$ cat src/rtl/tow_referee.sv
// Tug-of-war round referee: turns button edges into arbitrated push events,
// moves the rope, detects wins and false starts, and keeps saturating scores.
module tow_referee #(
    parameter int NUM_POS = 9,
    parameter int POS_W   = 4,
    parameter int SCORE_W = 4
) (
    input  logic               clk,
    input  logic               rst,
    input  logic               pbl,
    input  logic               pbr,
    input  logic               leds_on,
    input  logic               clear,
    output logic               winrnd,
    output logic               last_win,
    output logic [POS_W-1:0]   rope_pos,
    output logic [SCORE_W-1:0] score_l,
    output logic [SCORE_W-1:0] score_r
);

    typedef enum logic [1:0] {
        ST_WAIT = 2'd0,
        ST_DARK = 2'd1,
        ST_PLAY = 2'd2,
        ST_WON  = 2'd3
    } st_e;

    localparam logic [POS_W-1:0]   CENTER    = POS_W'((NUM_POS - 1) / 2);
    localparam logic [POS_W-1:0]   POS_MAX   = POS_W'(NUM_POS - 1);
    localparam logic [POS_W-1:0]   POS_ONE   = POS_W'(1);
    localparam logic [SCORE_W-1:0] SCORE_MAX = {SCORE_W{1'b1}};
    localparam logic [SCORE_W-1:0] SCORE_ONE = SCORE_W'(1);

    st_e                st_q, st_d;
    logic [POS_W-1:0]   rope_q, rope_d;
    logic               winrnd_q, winrnd_d;
    logic               last_win_q, last_win_d;
    logic [SCORE_W-1:0] score_l_q, score_l_d;
    logic [SCORE_W-1:0] score_r_q, score_r_d;
    logic               pri_q, pri_d;
    logic               pl_q, pr_q;

    logic ev_l_s, ev_r_s, tie_s, gnt_l_s, gnt_r_s, live_s;

    function automatic logic [SCORE_W-1:0] sat_inc(input logic [SCORE_W-1:0] v);
        if (v == SCORE_MAX) begin
            return v;
        end else begin
            return v + SCORE_ONE;
        end
    endfunction

    // Edge detection and tie arbitration; the pri holder wins a tie.
    always_comb begin
        ev_l_s  = pbl & ~pl_q;
        ev_r_s  = pbr & ~pr_q;
        tie_s   = ev_l_s & ev_r_s;
        gnt_l_s = ev_l_s & (~ev_r_s | ~pri_q);
        gnt_r_s = ev_r_s & (~ev_l_s | pri_q);
        live_s  = ~clear & ((st_q == ST_DARK) | (st_q == ST_PLAY));
    end

    // State register plus all registered outputs.
    always_ff @(posedge clk or negedge rst) begin
        if (!rst) begin
            st_q       <= ST_WAIT;
            rope_q     <= CENTER;
            winrnd_q   <= 1'b0;
            last_win_q <= 1'b0;
            score_l_q  <= {SCORE_W{1'b0}};
            score_r_q  <= {SCORE_W{1'b0}};
            pri_q      <= 1'b0;
            pl_q       <= 1'b0;
            pr_q       <= 1'b0;
        end else begin
            st_q       <= st_d;
            rope_q     <= rope_d;
            winrnd_q   <= winrnd_d;
            last_win_q <= last_win_d;
            score_l_q  <= score_l_d;
            score_r_q  <= score_r_d;
            pri_q      <= pri_d;
            pl_q       <= pbl;
            pr_q       <= pbr;
        end
    end

    // Next-state logic; clear overrides every state.
    always_comb begin
        st_d       = st_q;
        rope_d     = rope_q;
        winrnd_d   = winrnd_q;
        last_win_d = last_win_q;
        score_l_d  = score_l_q;
        score_r_d  = score_r_q;
        pri_d      = pri_q;

        // Priority only rotates on ties that are actually acted upon.
        if (tie_s && live_s) begin
            pri_d = ~pri_q;
        end else begin
            pri_d = pri_q;
        end

        if (clear) begin
            st_d     = ST_WAIT;
            rope_d   = CENTER;
            winrnd_d = 1'b0;
        end else begin
            case (st_q)
                ST_WAIT: begin
                    st_d = leds_on ? ST_PLAY : ST_DARK;
                end
                ST_DARK: begin
                    // A push in the dark hands the round to the opponent.
                    if (gnt_l_s) begin
                        st_d       = ST_WON;
                        score_r_d  = sat_inc(score_r_q);
                        last_win_d = 1'b1;
                        winrnd_d   = 1'b1;
                    end else if (gnt_r_s) begin
                        st_d       = ST_WON;
                        score_l_d  = sat_inc(score_l_q);
                        last_win_d = 1'b0;
                        winrnd_d   = 1'b1;
                    end else if (leds_on) begin
                        st_d = ST_PLAY;
                    end else begin
                        st_d = ST_DARK;
                    end
                end
                ST_PLAY: begin
                    if (gnt_l_s) begin
                        rope_d = rope_q - POS_ONE;
                        if (rope_q == POS_ONE) begin
                            st_d       = ST_WON;
                            score_l_d  = sat_inc(score_l_q);
                            last_win_d = 1'b0;
                            winrnd_d   = 1'b1;
                        end else begin
                            st_d = ST_PLAY;
                        end
                    end else if (gnt_r_s) begin
                        rope_d = rope_q + POS_ONE;
                        if (rope_q == (POS_MAX - POS_ONE)) begin
                            st_d       = ST_WON;
                            score_r_d  = sat_inc(score_r_q);
                            last_win_d = 1'b1;
                            winrnd_d   = 1'b1;
                        end else begin
                            st_d = ST_PLAY;
                        end
                    end else begin
                        st_d = ST_PLAY;
                    end
                end
                ST_WON: begin
                    st_d     = ST_WON;
                    winrnd_d = 1'b1;
                end
                default: begin
                    st_d = ST_WAIT;
                end
            endcase
        end
    end

    assign winrnd   = winrnd_q;
    assign last_win = last_win_q;
    assign rope_pos = rope_q;
    assign score_l  = score_l_q;
    assign score_r  = score_r_q;

endmodule
$ cat config.mk
export PLATFORM = asap7
export DESIGN_NAME = tow_referee
export DESIGN_NICKNAME = d
export VERILOG_FILES = /design/src/rtl/tow_referee.sv
export SDC_FILE = /design/constraint.sdc
export NUM_CORES = 1
export LEC_CHECK = 0
export ABC_AREA = 1
export BUFFER_PORTS_ARGS = -buffer_cell BUFx2_ASAP7_75t_R
export CELL_PAD_IN_SITES_DETAIL_PLACEMENT = 2
export CELL_PAD_IN_SITES_GLOBAL_PLACEMENT = 2
export CORE_ASPECT_RATIO = 1.5
export CORE_MARGIN = 3
export CORE_UTILIZATION = 39
export CORNER = TC
export CTS_CLUSTER_DIAMETER = 20
export DETAILED_ROUTE_END_ITERATION = 8
export GPL_TIMING_DRIVEN = 0
export MAX_ROUTING_LAYER = M5
export PLACE_DENSITY = 0.85
export SLEW_MARGIN = 40
export SYNTH_ARGS = -nofsm -noshare
export SYNTH_HDL_FRONTEND = slang
export SYNTH_SLANG_ARGS = --single-unit
$ cat constraint.sdc
# times in ps, capacitances in fF
create_clock -name clk -period 320 [get_ports clk]
set_input_delay 16 -clock clk [delete_from_list [all_inputs] [get_ports clk]]
set_output_delay 16 -clock clk [all_outputs]
set_load 2 [all_outputs]
# After elaboration in Yosys (flattened, before gate mapping)
# Cells that the tools add are included.
[classes]
mul = 0
n_reduce_logical = 11
bitwise = 15
div_mod_pow = 0
n_addsub = 4
mux = 38
order_cmp = 0
n_eq_ne = 23
shift = 0
[op_table]
columns = ["operator", "count"]
rows = [
  ["$mux W4", 14],
  ["$reduce_and A6 Y1", 3],
  ["$pmux W4 S2", 2],
  ["$mux W1", 13],
  ["$add A4 B1 Y4 const B", 3],
  ["$mux W2", 6],
  ["$ne A2 B2 Y1 const B", 6],
  ["$eq A4 B4 Y1 const B", 2],
  ["$ne A4 B3 Y1 const B", 2],
  ["$ne A4 B4 Y1 const B", 2],
  ["$pmux W2 S4", 1],
  ["$and A1 B1 Y1", 6],
  ["$ne A3 B2 Y1 const B", 2],
  ["$ne A3 B3 Y1 const B", 2],
  ["$not A1 Y1", 6],
  ["$reduce_and A5 Y1", 1],
  ["$eq A2 B2 Y1 const B", 2],
  ["$eq A4 B1 Y1 const B", 1],
  ["$eq A4 B3 Y1 const B", 1],
  ["$ne A2 B1 Y1 const B", 2],
  ["$reduce_bool A2 Y1", 2],
  ["$reduce_bool A4 Y1", 1],
  ["$sub A4 B1 Y4 const B", 1],
  ["$or A1 B1 Y1", 3],
  ["7 further kinds", 7],
]
[totals]
memories = 0
ff_bits = 19
word_cells = 100
latchBits = 0
mem_bits_rw = 0
romBits = 0
in_bits = 6
out_inout_bits = 14

# Logic depth before layout (Yosys ltp)
# Gate-level depths: netlist of the first run.
[logic_depth]
ltp_word = 9
depth_mapped = 8
depth_no_buf = 7

# Least setup slack after synthesis of the first run
# No wires, ideal clock.
[synth_timing]
kind = "register to register"
from = "register st_q[0]"
to = "register score_l_q[1], in the netlist score_l[1]"
arrival_ps = 221.0
stages_incl_launch_ff = 8
path_slack_ps = 76.2
setup_time_ps = 22.8
cell_sequence = "DFFASRHQNx1 > INVx4 > NOR2x2 > OAI21x1 > OAI21x1 > NOR2x2 > INVx2 > OAI21x1"
[synth_via]
elab_chain_cells = 3
word_cells_on_any_way = 9
classes_between = "eq/ne (6); mux (1); reduce/logical (2)"
[synth_lines]
columns = ["item", "line_no", "text"]
rows = [
  ["from (decl)", "34", "st_e st_q, st_d;"],
  ["from (signal assigned)", "76", "st_q <= st_d;"],
  ["$eq A2 B2 Y1 or $eq A2 B1 Y1 (tied branches)", "110", "case (st_q)"],
  ["$ne A2 B1 Y1 (no line), or another cell as far along", "-", ""],
  ["$reduce_and A6 Y1 (no line)", "-", ""],
  ["to (signal assigned)", "70", "score_l_q <= {SCORE_W{1'b0}};"],
  ["to (signal assigned)", "80", "score_l_q <= score_l_d;"],
  ["to (decl)", "38", "logic [SCORE_W-1:0] score_l_q, score_l_d;"],
]
# Several ways; a longest one is shown, not always the timed one.
# A chain may end at the register's enable or synchronous reset.

# Final worst setup path of the first run
[layout_timing]
from = "register st_q[0]"
to = "register score_l_q[2], in the netlist score_l[2]"
# Same word-level chain as after synthesis.

==> results.md, run 1 <==
* Clock buffer count from CTS at 3
* Biggest cell delay along the critical path at around 93 ps
* Fmax at 3740 MHz
* Worst-Skew Late Latency at just under 50 ps
* Syn_area_per_cell at ~0.14 µm²
* Routability Congestion at around 0.53
* Final setup vio count at 0
* M2 Wirelength at approximately 160 µm
* Nets at 219
* CP endpoint: score_l[2]$_DFFE_PN0P_
* CTS tree: done
* Post-CTS sizing at 0
* First-pass GRT wire length at a little over 800 µm
* Area growth syn-to-layout at 23.5%
* Die H at about 15 µm
* Outcome: complete, no violations
* Pin count of the biggest net entering global routing at 20
* Total wire length at between 500 and 600 µm
* Worst setup path category: flip-flop to flip-flop
* M3 wire len at about 320 µm
* Cell Chain, Critical Path: INVx4 -> NOR2x2 -> OAI21x1 -> OAI21x1 -> NOR2x2 -> INVx2 -> OAI21x1
* Slowest-stage cell, CP: DFFASRHQNx1
* M4 wire length at 30 µm
* Critical path startpoint category: flip-flop
* RSZ-0062 raised after global routing: false
* Slew Limit Fails at 0
* Post-Synthesis Cells at about 160
* Final Cycle Share at 83.6%
* CP Depth at 7
* Final cell count without fillers at between 200 and 300
* Hold crit path type: input port to flip-flop
* Initial Util at 40.5%
* Remaining antenna violation count at 0
* Ant diodes at 0
* Number of global-route vias before repair at roughly 1.6k
* Vias per std cell at 5.32
* CP dominant cell by count: OAI21x1
* Worst Skew at slightly above 6 ps
* Hold Fails Final Rpt at 0
* Slew headroom at between 60% and 70%
* GRT Overall Usage at around 4.6%
* Critical path's top delay family: flip-flops
* Synth Cell Area at about 22 µm²
* Number of port buffers at 18
* Flops & latches, synth at 19
* Die Width at about 12 µm
* DIE AREA at roughly 180 µm²
* Max-cap violations at 0
* Post-CTS Hold Fix Bufs at 10
* DR vias at 1,479
* DR iter-0 viols at 19
* Worst Path Required at roughly 350 ps
* Clk root buf: BUFx2
* Sink Count at 19
* Critical path buffer and inverter count at 2
* DR pass1 iterations at 3
* Drt wl/cell at about 1.9 µm
* Worst Setup SP: st_q[0]$_DFF_PN0_
* Worst slew pin tran at 97.3 ps
* Distinct cells, synth at 28
* Layout cell share with drive strength beyond 1 at a little under a third
* PD cells at 10,100 nW/µm²
* Final instance area at approximately 27 µm²
* Grt ovf at 0
* Worst-case clock buffer depth at 2
* Flop2flop setup slack at roughly 52 ps
* Core area at about 54 µm²
* Max VDD drop at ~1.6 mV
* Dpl cells at about 260
* Leak at roughly 18 nW
* H-tree levels at 1
* Worst-path clk slew at between 30 and 40 ps
* Rows at 33
* Yosys warns at 1
* HPWL Detailed at approximately 430 µm
* Post-Route Setup TNS at 0 ps
* Top Ports at 20
* DRC violations left at 0
* Post-layout min period at about 270 ps
* RR Endpoint: score_l[2]$_DFFE_PN0P_
* CP endpoint kind: flip-flop
* Worst R2R Start: st_q[0]$_DFF_PN0_
* Post-CTS Setup Bufs at 0
* Crit-path max FO at 5
* Seq/Total Area, Yosys at between 30% and 40%
* # fillers at approximately 390
* DP Area at approximately 26 µm²
* Crit path arrival time at approximately 300 ps
* R2R depth at 7
kinds of logic after synthesis:
family | count (synthesis) | share of synthesized area, %
other | 1 | 0.199
and+or+nand+nor | 57 | 26.8
AOI/OAI and AO/OA | 46 | 24.1
buffers and inverters | 28 | 8.02
xor gates and xnor gates | 11 | 8.08
DFF | 19 | 32.7
sequential cells by signal (all words and copies together), names as in the netlist:
signal / flops
rope_pos: 4
score_l: 4
score_r: 4
st_q: 2
last_win: 1
pl_q: 1
pr_q: 1
pri_q: 1
winrnd: 1
placed cells by master, fill, tap and decap left out, drive strengths merged:
cell type	n
OR3	1
TIEHI	19
NAND2	25
AOI211	1
BUF	36
OA21	3
INV	24
AND3	2
AOI22	1
XNOR2	1
DFFASRHQN	19
AO22	1
AOI21	11
XOR2	10
AO21	4
AND2	3
NAND3	6
OAI21	25
NOR2	20
Yosys cell counts, drive strengths merged:
cell type,count,area [µm²]
NAND2,25,2.30
OAI21,25,2.92
DFFASRHQN,19,7.20
OA21,3,0.306
AOI21,11,1.28
AOI211,1,0.175
AND2,3,0.321
AO22,1,0.131
XOR2,10,1.62
AND3,2,0.175
AO21,4,0.350
XNOR2,1,0.160
INV,24,1.24
NAND3,6,1.09
AOI22,1,0.146
OR3,1,0.0875
TIEHI,1,0.0437
BUF,4,0.525
NOR2,20,1.92
how the worst min path moves through the flow:
stage / start / endpoint / slack [ps] / cells past startpoint
5_1_grt: pbr / pr_q$_DFF_PN0_ / 0.9 / 3
4_1_cts: pbr / pr_q$_DFF_PN0_ / 2 / 3
2_1_floorplan: rst / rope_pos[2]$_DFFE_PN1P_ / -11 / 0
3_3_place_gp: pbl / pl_q$_DFF_PN0_ / 25 / 1
6_report: pbr / pr_q$_DFF_PN0_ / 0.7 / 3
3_5_place_dp: pbl / pl_q$_DFF_PN0_ / 25 / 1
metrics by stage:
step	power, mW	util, %	worst slack [ps]	hold slack [ps]
after detailed placement	0.229	47.9	51.0	24.8
after global placement	0.224	47.9	57.8	24.7
after CTS	0.278	50.0	47.8	1.64
after floorplan	0.200	-	76.2	-10.7
final	0.275	50.0	52.4	0.656
after global routing	0.287	50.0	38.4	0.940
report_power, final:
group          leakage (nW)  internal, mW  switching, mW
clock network         0.512        0.0228         0.0241
logic                  14.3        0.0562         0.0784
registers              3.15        0.0762         0.0172
worst reg2reg max path, stage delays in order, from the launching register on:
cell         delay, ps
DFFASRHQNx1         93
INVx4               25
NOR2x2              24
OAI21x1             22
OAI21x1             36
NOR2x2              23
INVx2               16
OAI21x1             14
routing by layer:
layer | up-vias | part of all wire, % | GRT usage [%]
M5 | 0 | 1.9 | 0.808
M3 | 40 | 62 | 9.20
M1 | 592 | - | -
M2 | 833 | 30 | 5.39
M4 | 14 | 5.8 | 1.39
M6 | 0 | 0 | -
M7 | - | 0 | -
layout make-up:
class	count	area [µm²]	area share, %
clock buffers	4	0.423	1.56
inverters	24	1.24	4.56
multi-input cells	114	13.0	47.8
repair buffers	28	2.04	7.51
well taps	66	1.92	7.08
plain buffers	4	0.525	1.93
flip-flops and latches	19	7.20	26.5
tie cells	19	0.831	3.06
Power figures use the tool's default switching activity.
==> run 2: changes to the inputs <==
- CORE_UTILIZATION: 39 -> 35
- PLACE_DENSITY: 0.85 -> 0.81
- clock period: 320 -> 215 ps (I/O delays scaled with it)
==> run 2 against run 1 <==
The run now ends with setup timing unresolved; die area grew 6.3%; clock power up 12%; cell area is 13% higher; critical path depth is the same; routed wire length grew 8.5%; first-iteration DRC count down 42%; worst setup slack got worse by 78 ps; fmax up 11%; worst hold slack better by 6.9 ps; critical endpoint is now score_r[3]$_DFFE_PN0P_; largest cell class unchanged; highest routed layer unchanged.
==> results.md, run 2 (synthesis gave the netlist of run 1 again) <==
* Number of global-route vias before repair at roughly 1.7k
* Biggest cell delay along the critical path at roughly 85 ps
* Vias per std cell at 5.22
* DP Area at roughly 26 µm²
* CP endpoint kind: flip-flop
* Core area at 60.7 µm²
* Hold crit path type: input port to flip-flop
* Worst slew pin tran at roughly 87 ps
* Worst setup path category: flip-flop to flip-flop
* Max VDD drop at roughly 3.4 mV
* Slowest-stage cell, CP: DFFASRHQNx1
* CP endpoint: score_r[3]$_DFFE_PN0P_
* DR vias at roughly 1.6k
* Failing checks: setup timing
* PD cells at 13,700 nW/µm²
* Top Ports at 20
* Slew Limit Fails at 0
* Crit path arrival time at 270 ps
* RSZ-0062 raised after global routing: true
* DR iter-0 viols at 11
* DRC violations left at 0
* M4 wire length at roughly 29 µm
* Rows at 35
* DIE AREA at about 200 µm²
* Total wire length at between 500 and 600 µm
* RR Endpoint: score_r[3]$_DFFE_PN0P_
* First-pass GRT wire length at ~850 µm
* Worst setup margin at -25.8 ps
* CTS tree: done
* Worst Skew at between 3 and 4 ps
* CP dominant cell by count: OAI21x1
* Die Width at roughly 12 µm
* Final Cycle Share at 112%
* Post-layout min period at ~240 ps
* Critical path startpoint category: flip-flop
* Ant diodes at 0
* Hold Fails Final Rpt at 0
* Grt ovf at 0
* Die H at between 15 and 20 µm
* Most frequent cells in the layout: BUFx2 (37), BUFx3 (26), OAI21x1 (25)
* Routability Congestion at approximately 0.53
* Slew headroom at approximately 73%
* Fmax at slightly above 4000 MHz
* M2 Wirelength at around 180 µm
* Post-Route Setup TNS at -317 ps
* Crit-path max FO at 4
* Sink Count at 19
* Area growth syn-to-layout at 39.3%
* Worst Path Required at between 200 and 250 ps
* Leak at about 23 nW
* Cell Chain, Critical Path: NOR2x2 -> INVx2 -> NOR2x1 -> NAND2x2 -> OAI21x1 -> NAND2x1 -> OAI21x1
* Worst-case clock buffer depth at 2
* Remaining antenna violation count at 0
* HPWL Detailed at 410 µm
* M3 wire len at 334 µm
* GRT Overall Usage at under 10%
* Worst-path clk slew at about 35 ps
* Layout cell share with drive strength beyond 1 at 44.3%
* Outcome: finished, violations left
* R2R depth at 7
* Flop2flop setup slack at -26 ps
* Number of port buffers at 18
* H-tree levels at 1
* Worst-Skew Late Latency at 47 ps
* Most common cell after layout, fill and taps aside: BUFx2
* Drt wl/cell at between 1.5 and 2 µm
* Worst Setup SP: rope_pos[1]$_DFFE_PN0P_
* Clk root buf: BUFx2
* Final setup vio count at 16
* Clock buffer count from CTS at 3
* Max-cap violations at 0
* Final instance area at a little over 30 µm²
* Pin count of the biggest net entering global routing at 20
* DR pass1 iterations at 2
* Final cell count without fillers at about 310
* Nets at 251
* Initial Util at 36.2%
* Worst R2R Start: rope_pos[1]$_DFFE_PN0P_
* Dpl cells at ~270
run 2: through the flow:
| step | hold WS (ps) | total power [mW] | worst slack (ps) | utilization, % |
|---|---|---|---|---|
| floorplan | -15.9 | 0.298 | -27.7 | - |
| global placement | 19.5 | 0.334 | -47.0 | 43.1 |
| detailed placement | 19.8 | 0.341 | -52.6 | 43.1 |
| CTS | 0.915 | 0.412 | -27.7 | 48.6 |
| global route | 7.08 | 0.436 | -35.9 | 50.5 |
| finish | 7.52 | 0.418 | -25.8 | 50.5 |
run 2: critical path: cells and delay by family, from the launching register on:
kind,cells,cell delay (ps)
AO/OA/AOI/OAI,2,49
flip-flops,1,85
AND/OR/NAND/NOR,4,74
buffers and inverters,1,13
run 2: layout make-up:
cell class	count	area (µm²)
fillers	405	30.1
multi-input cells	114	13.5
flip-flops and latches	19	7.20
repair buffers	60	4.97
well taps	70	2.04
inverters	24	1.36
tie cells	19	0.831
plain buffers	4	0.496
clock buffers	4	0.292
run 2: layer usage:
metal | part of all wire, % | up-vias | GRT usage (%)
M1 | - | 656 | -
M2 | 33 | 922 | 5.78
M3 | 60 | 45 | 8.32
M4 | 5.2 | 15 | 1.20
M5 | 2.7 | 0 | 0.880
M6 | 0 | 0 | -
M7 | 0 | - | -
run 2: where the power goes:
group / internal [mW] / switching [mW] / leakage [nW]
Combinational: 0.103 / 0.128 / 20.0
Clock: 0.0190 / 0.0336 / 0.273
Sequential: 0.114 / 0.0212 / 3.15
Total: 0.236 / 0.182 / 23.4
run 2: worst min-delay path by stage:
stage	start	to	depth (start not counted)	slack, ps
2_1_floorplan	rst	rope_pos[2]$_DFFE_PN1P_	0	-16
3_3_place_gp	pbl	pl_q$_DFF_PN0_	1	19
3_5_place_dp	pbl	pl_q$_DFF_PN0_	1	20
4_1_cts	leds_on	st_q[1]$_DFF_PN0_	4	0.9
5_1_grt	clear	rope_pos[2]$_DFFE_PN1P_	4	7
6_report	clear	rope_pos[2]$_DFFE_PN1P_	4	8
run 2: repair_timing:
| action | CTS | global route |
|---|---|---|
| resized for setup | 10 | 4 |
| hold buffers | 12 | 1 |
| pin swaps | 17 | 19 |
| endpoints found under the hold margin | 26 | 1 |
| setup buffers | 19 | 11 |
| endpoints found under the setup margin | 16 | 17 |
| gates cloned | 0 | 0 |
==> run 3: changes to the inputs <==
- CORE_ASPECT_RATIO: 1.5 -> 1.75
==> run 3 against run 2 <==
The flow still finishes with violations (setup timing); cell area up 2.6%; sequential cell count unchanged; critical path depth stayed put; worst hold slack got worse by 2.3 ps; cell count is 2.9% higher; routed wire length is 7.8% higher; utilization is 2.5 points higher; clock skew rose by 2.5 ps; global-route usage rose by 0.35 points; critical path type unchanged.
==> results.md, run 3 (synthesis gave the netlist of run 1 again) <==
* Area growth syn-to-layout at 42.9%
* CP dominant cell by count: OAI21x1
* Worst-path clk slew at around 39 ps
* DRC violations left at 0
* DR pass1 iterations at 2
* Total wire length at just over 600 µm
* RSZ-0062 raised after global routing: true
* Ant diodes at 0
* DR vias at ~1.7k
* # fillers at 417
* Worst Path Required at approximately 250 ps
* Critical path buffer and inverter count at 2
* Core area at 59.3 µm²
* Nets at roughly 260
* Rows at 37
* GRT Overall Usage at roughly 4.8%
* Critical path's top delay family: compound AO/OA/AOI/OAI gates
* Remaining antenna violation count at 0
* Initial Util at 37.1%
* Worst slack at placement at -52.5 ps
* Die H at 16.5 µm
* Outcome: finished, violations left
* CTS tree: done
* HPWL Detailed at approximately 440 µm
* Post-layout min period at between 200 and 250 ps
* Max-cap violations at 0
* Grt ovf at 0
* Critical path startpoint category: flip-flop
* DIE AREA at approximately 200 µm²
* Crit path arrival time at 275 ps
* Cell Chain, Critical Path: BUFx12 -> NOR2x2 -> OAI21x1 -> OAI21x1 -> BUFx3 -> OAI21x1 -> OAI21x1
* Clk root buf: BUFx2
* CP endpoint kind: flip-flop
* Max VDD drop at about 2.1 mV
* Number of global-route vias before repair at 1,743
* Pin count of the biggest net entering global routing at 20
* Hold crit path type: input port to flip-flop
* Post-Route Setup TNS at -337 ps
* Storage element area at 7.20 µm²
* Top Ports at 20
* DP Area at around 26 µm²
* First-pass GRT wire length at roughly 920 µm
* Final cell count without fillers at between 300 and 400
* Fmax at between 4000 and 5000 MHz
* Worst setup margin at -29.8 ps
* Crit-path max FO at 5
* Final instance area at between 30 and 40 µm²
* Worst Skew at roughly 6.3 ps
* Leak at 24.3 nW
* Worst-Skew Late Latency at approximately 50 ps
* Multi-input gate area at 13.6 µm²
* Most common cell after layout, fill and taps aside: BUFx2
* Worst slew pin tran at approximately 90 ps
* Slowest-stage cell, CP: DFFASRHQNx1
* H-tree levels at 1
* Vias per std cell at roughly 5.2
* Slew Limit Fails at 0
* Die Width at 12.0 µm
* Final Cycle Share at 114%
* Drt wl/cell at approximately 1.9 µm
* Worst-case clock buffer depth at 2
* Dpl cells at approximately 270
* Failing checks: setup timing
* PD cells at 13,500 nW/µm²
* Final setup vio count at 16
* Most frequent cells in the layout: BUFx2 (37), BUFx3 (29), OAI21x1 (25)
* Number of port buffers at 18
* Routability Congestion at just over 0.5
* Slew headroom at a little under three quarters
* Hold Fails Final Rpt at 0
* Hold_ws at between 5 and 6 ps
* Biggest cell delay along the critical path at approximately 68 ps
* DR iter-0 viols at 9
* Worst setup path category: flip-flop to flip-flop
* Sink Count at 19
* Clock buffer count from CTS at 3
* Layout cell share with drive strength beyond 1 at between 40% and 50%
[run 3: worst paths after layout]
kind                                         start                      end  slack [ps]  cells after the start
worst min register to register  winrnd$_DFFE_PN0P_       winrnd$_DFFE_PN0P_          57                      1
worst min-delay path                         clear        st_q[1]$_DFF_PN0_           5                      4
min in group asynchronous                      rst   score_r[2]$_DFFE_PN0P_          12                      4
worst max-delay path             st_q[1]$_DFF_PN0_   score_l[3]$_DFFE_PN0P_         -30                      7
max in group asynchronous                      rst  rope_pos[2]$_DFFE_PN1P_         150                      4
worst max register to register   st_q[1]$_DFF_PN0_   score_l[3]$_DFFE_PN0P_         -30                      7
[run 3: area by class of cell]
cell class | instances | share of cell area [%]
Multi-Input combinational cell | 114 | 43.3
Sequential cell | 19 | 22.9
Timing Repair Buffer | 65 | 17.6
Tap cell | 74 | 6.86
Inverter | 24 | 4.27
Tie cell | 19 | 2.64
Buffer | 4 | 1.58
Clock buffer | 4 | 0.927
[run 3: worst reg2reg max path: stages, from the launching register on]
cell	delay, ps
DFFASRHQNx1	68
BUFx12	34
NOR2x2	21
OAI21x1	29
OAI21x1	22
BUFx3	28
OAI21x1	13
OAI21x1	11
[run 3: metrics by stage]
stage | total power, mW | utilization, %
CTS | 0.415 | 49.9
finish | 0.425 | 53.0
global route | 0.443 | 53.0
detailed placement | 0.342 | 44.3
floorplan | 0.298 | -
global placement | 0.334 | 44.3
[run 3: where the power goes]
group	leakage [nW]	internal (mW)	switching [mW]	total (mW)
Sequential	3.15	0.114	0.0190	0.133
Clock	0.273	0.0190	0.0353	0.0543
Combinational	20.9	0.106	0.133	0.238
[run 3: per-layer routing]
| metal | vias to the layer above | wire (µm) | global-route usage, % |
|---|---|---|---|
| M7 | - | 0 | - |
| M6 | 0 | 0 | - |
| M5 | 0 | 16 | 1.19 |
| M4 | 18 | 30 | 1.12 |
| M3 | 41 | 366 | 9.31 |
| M2 | 947 | 191 | 5.89 |
| M1 | 665 | - | - |
[run 3: repair_timing]
action                                 in CTS  in global routing
hold buffers                               12                  1
setup endpoints to repair                  16                 16
setup buffers                              21                 13
endpoints found under the hold margin      27                  2
pin swaps                                  14                 13
gates resized for setup                     6                 10
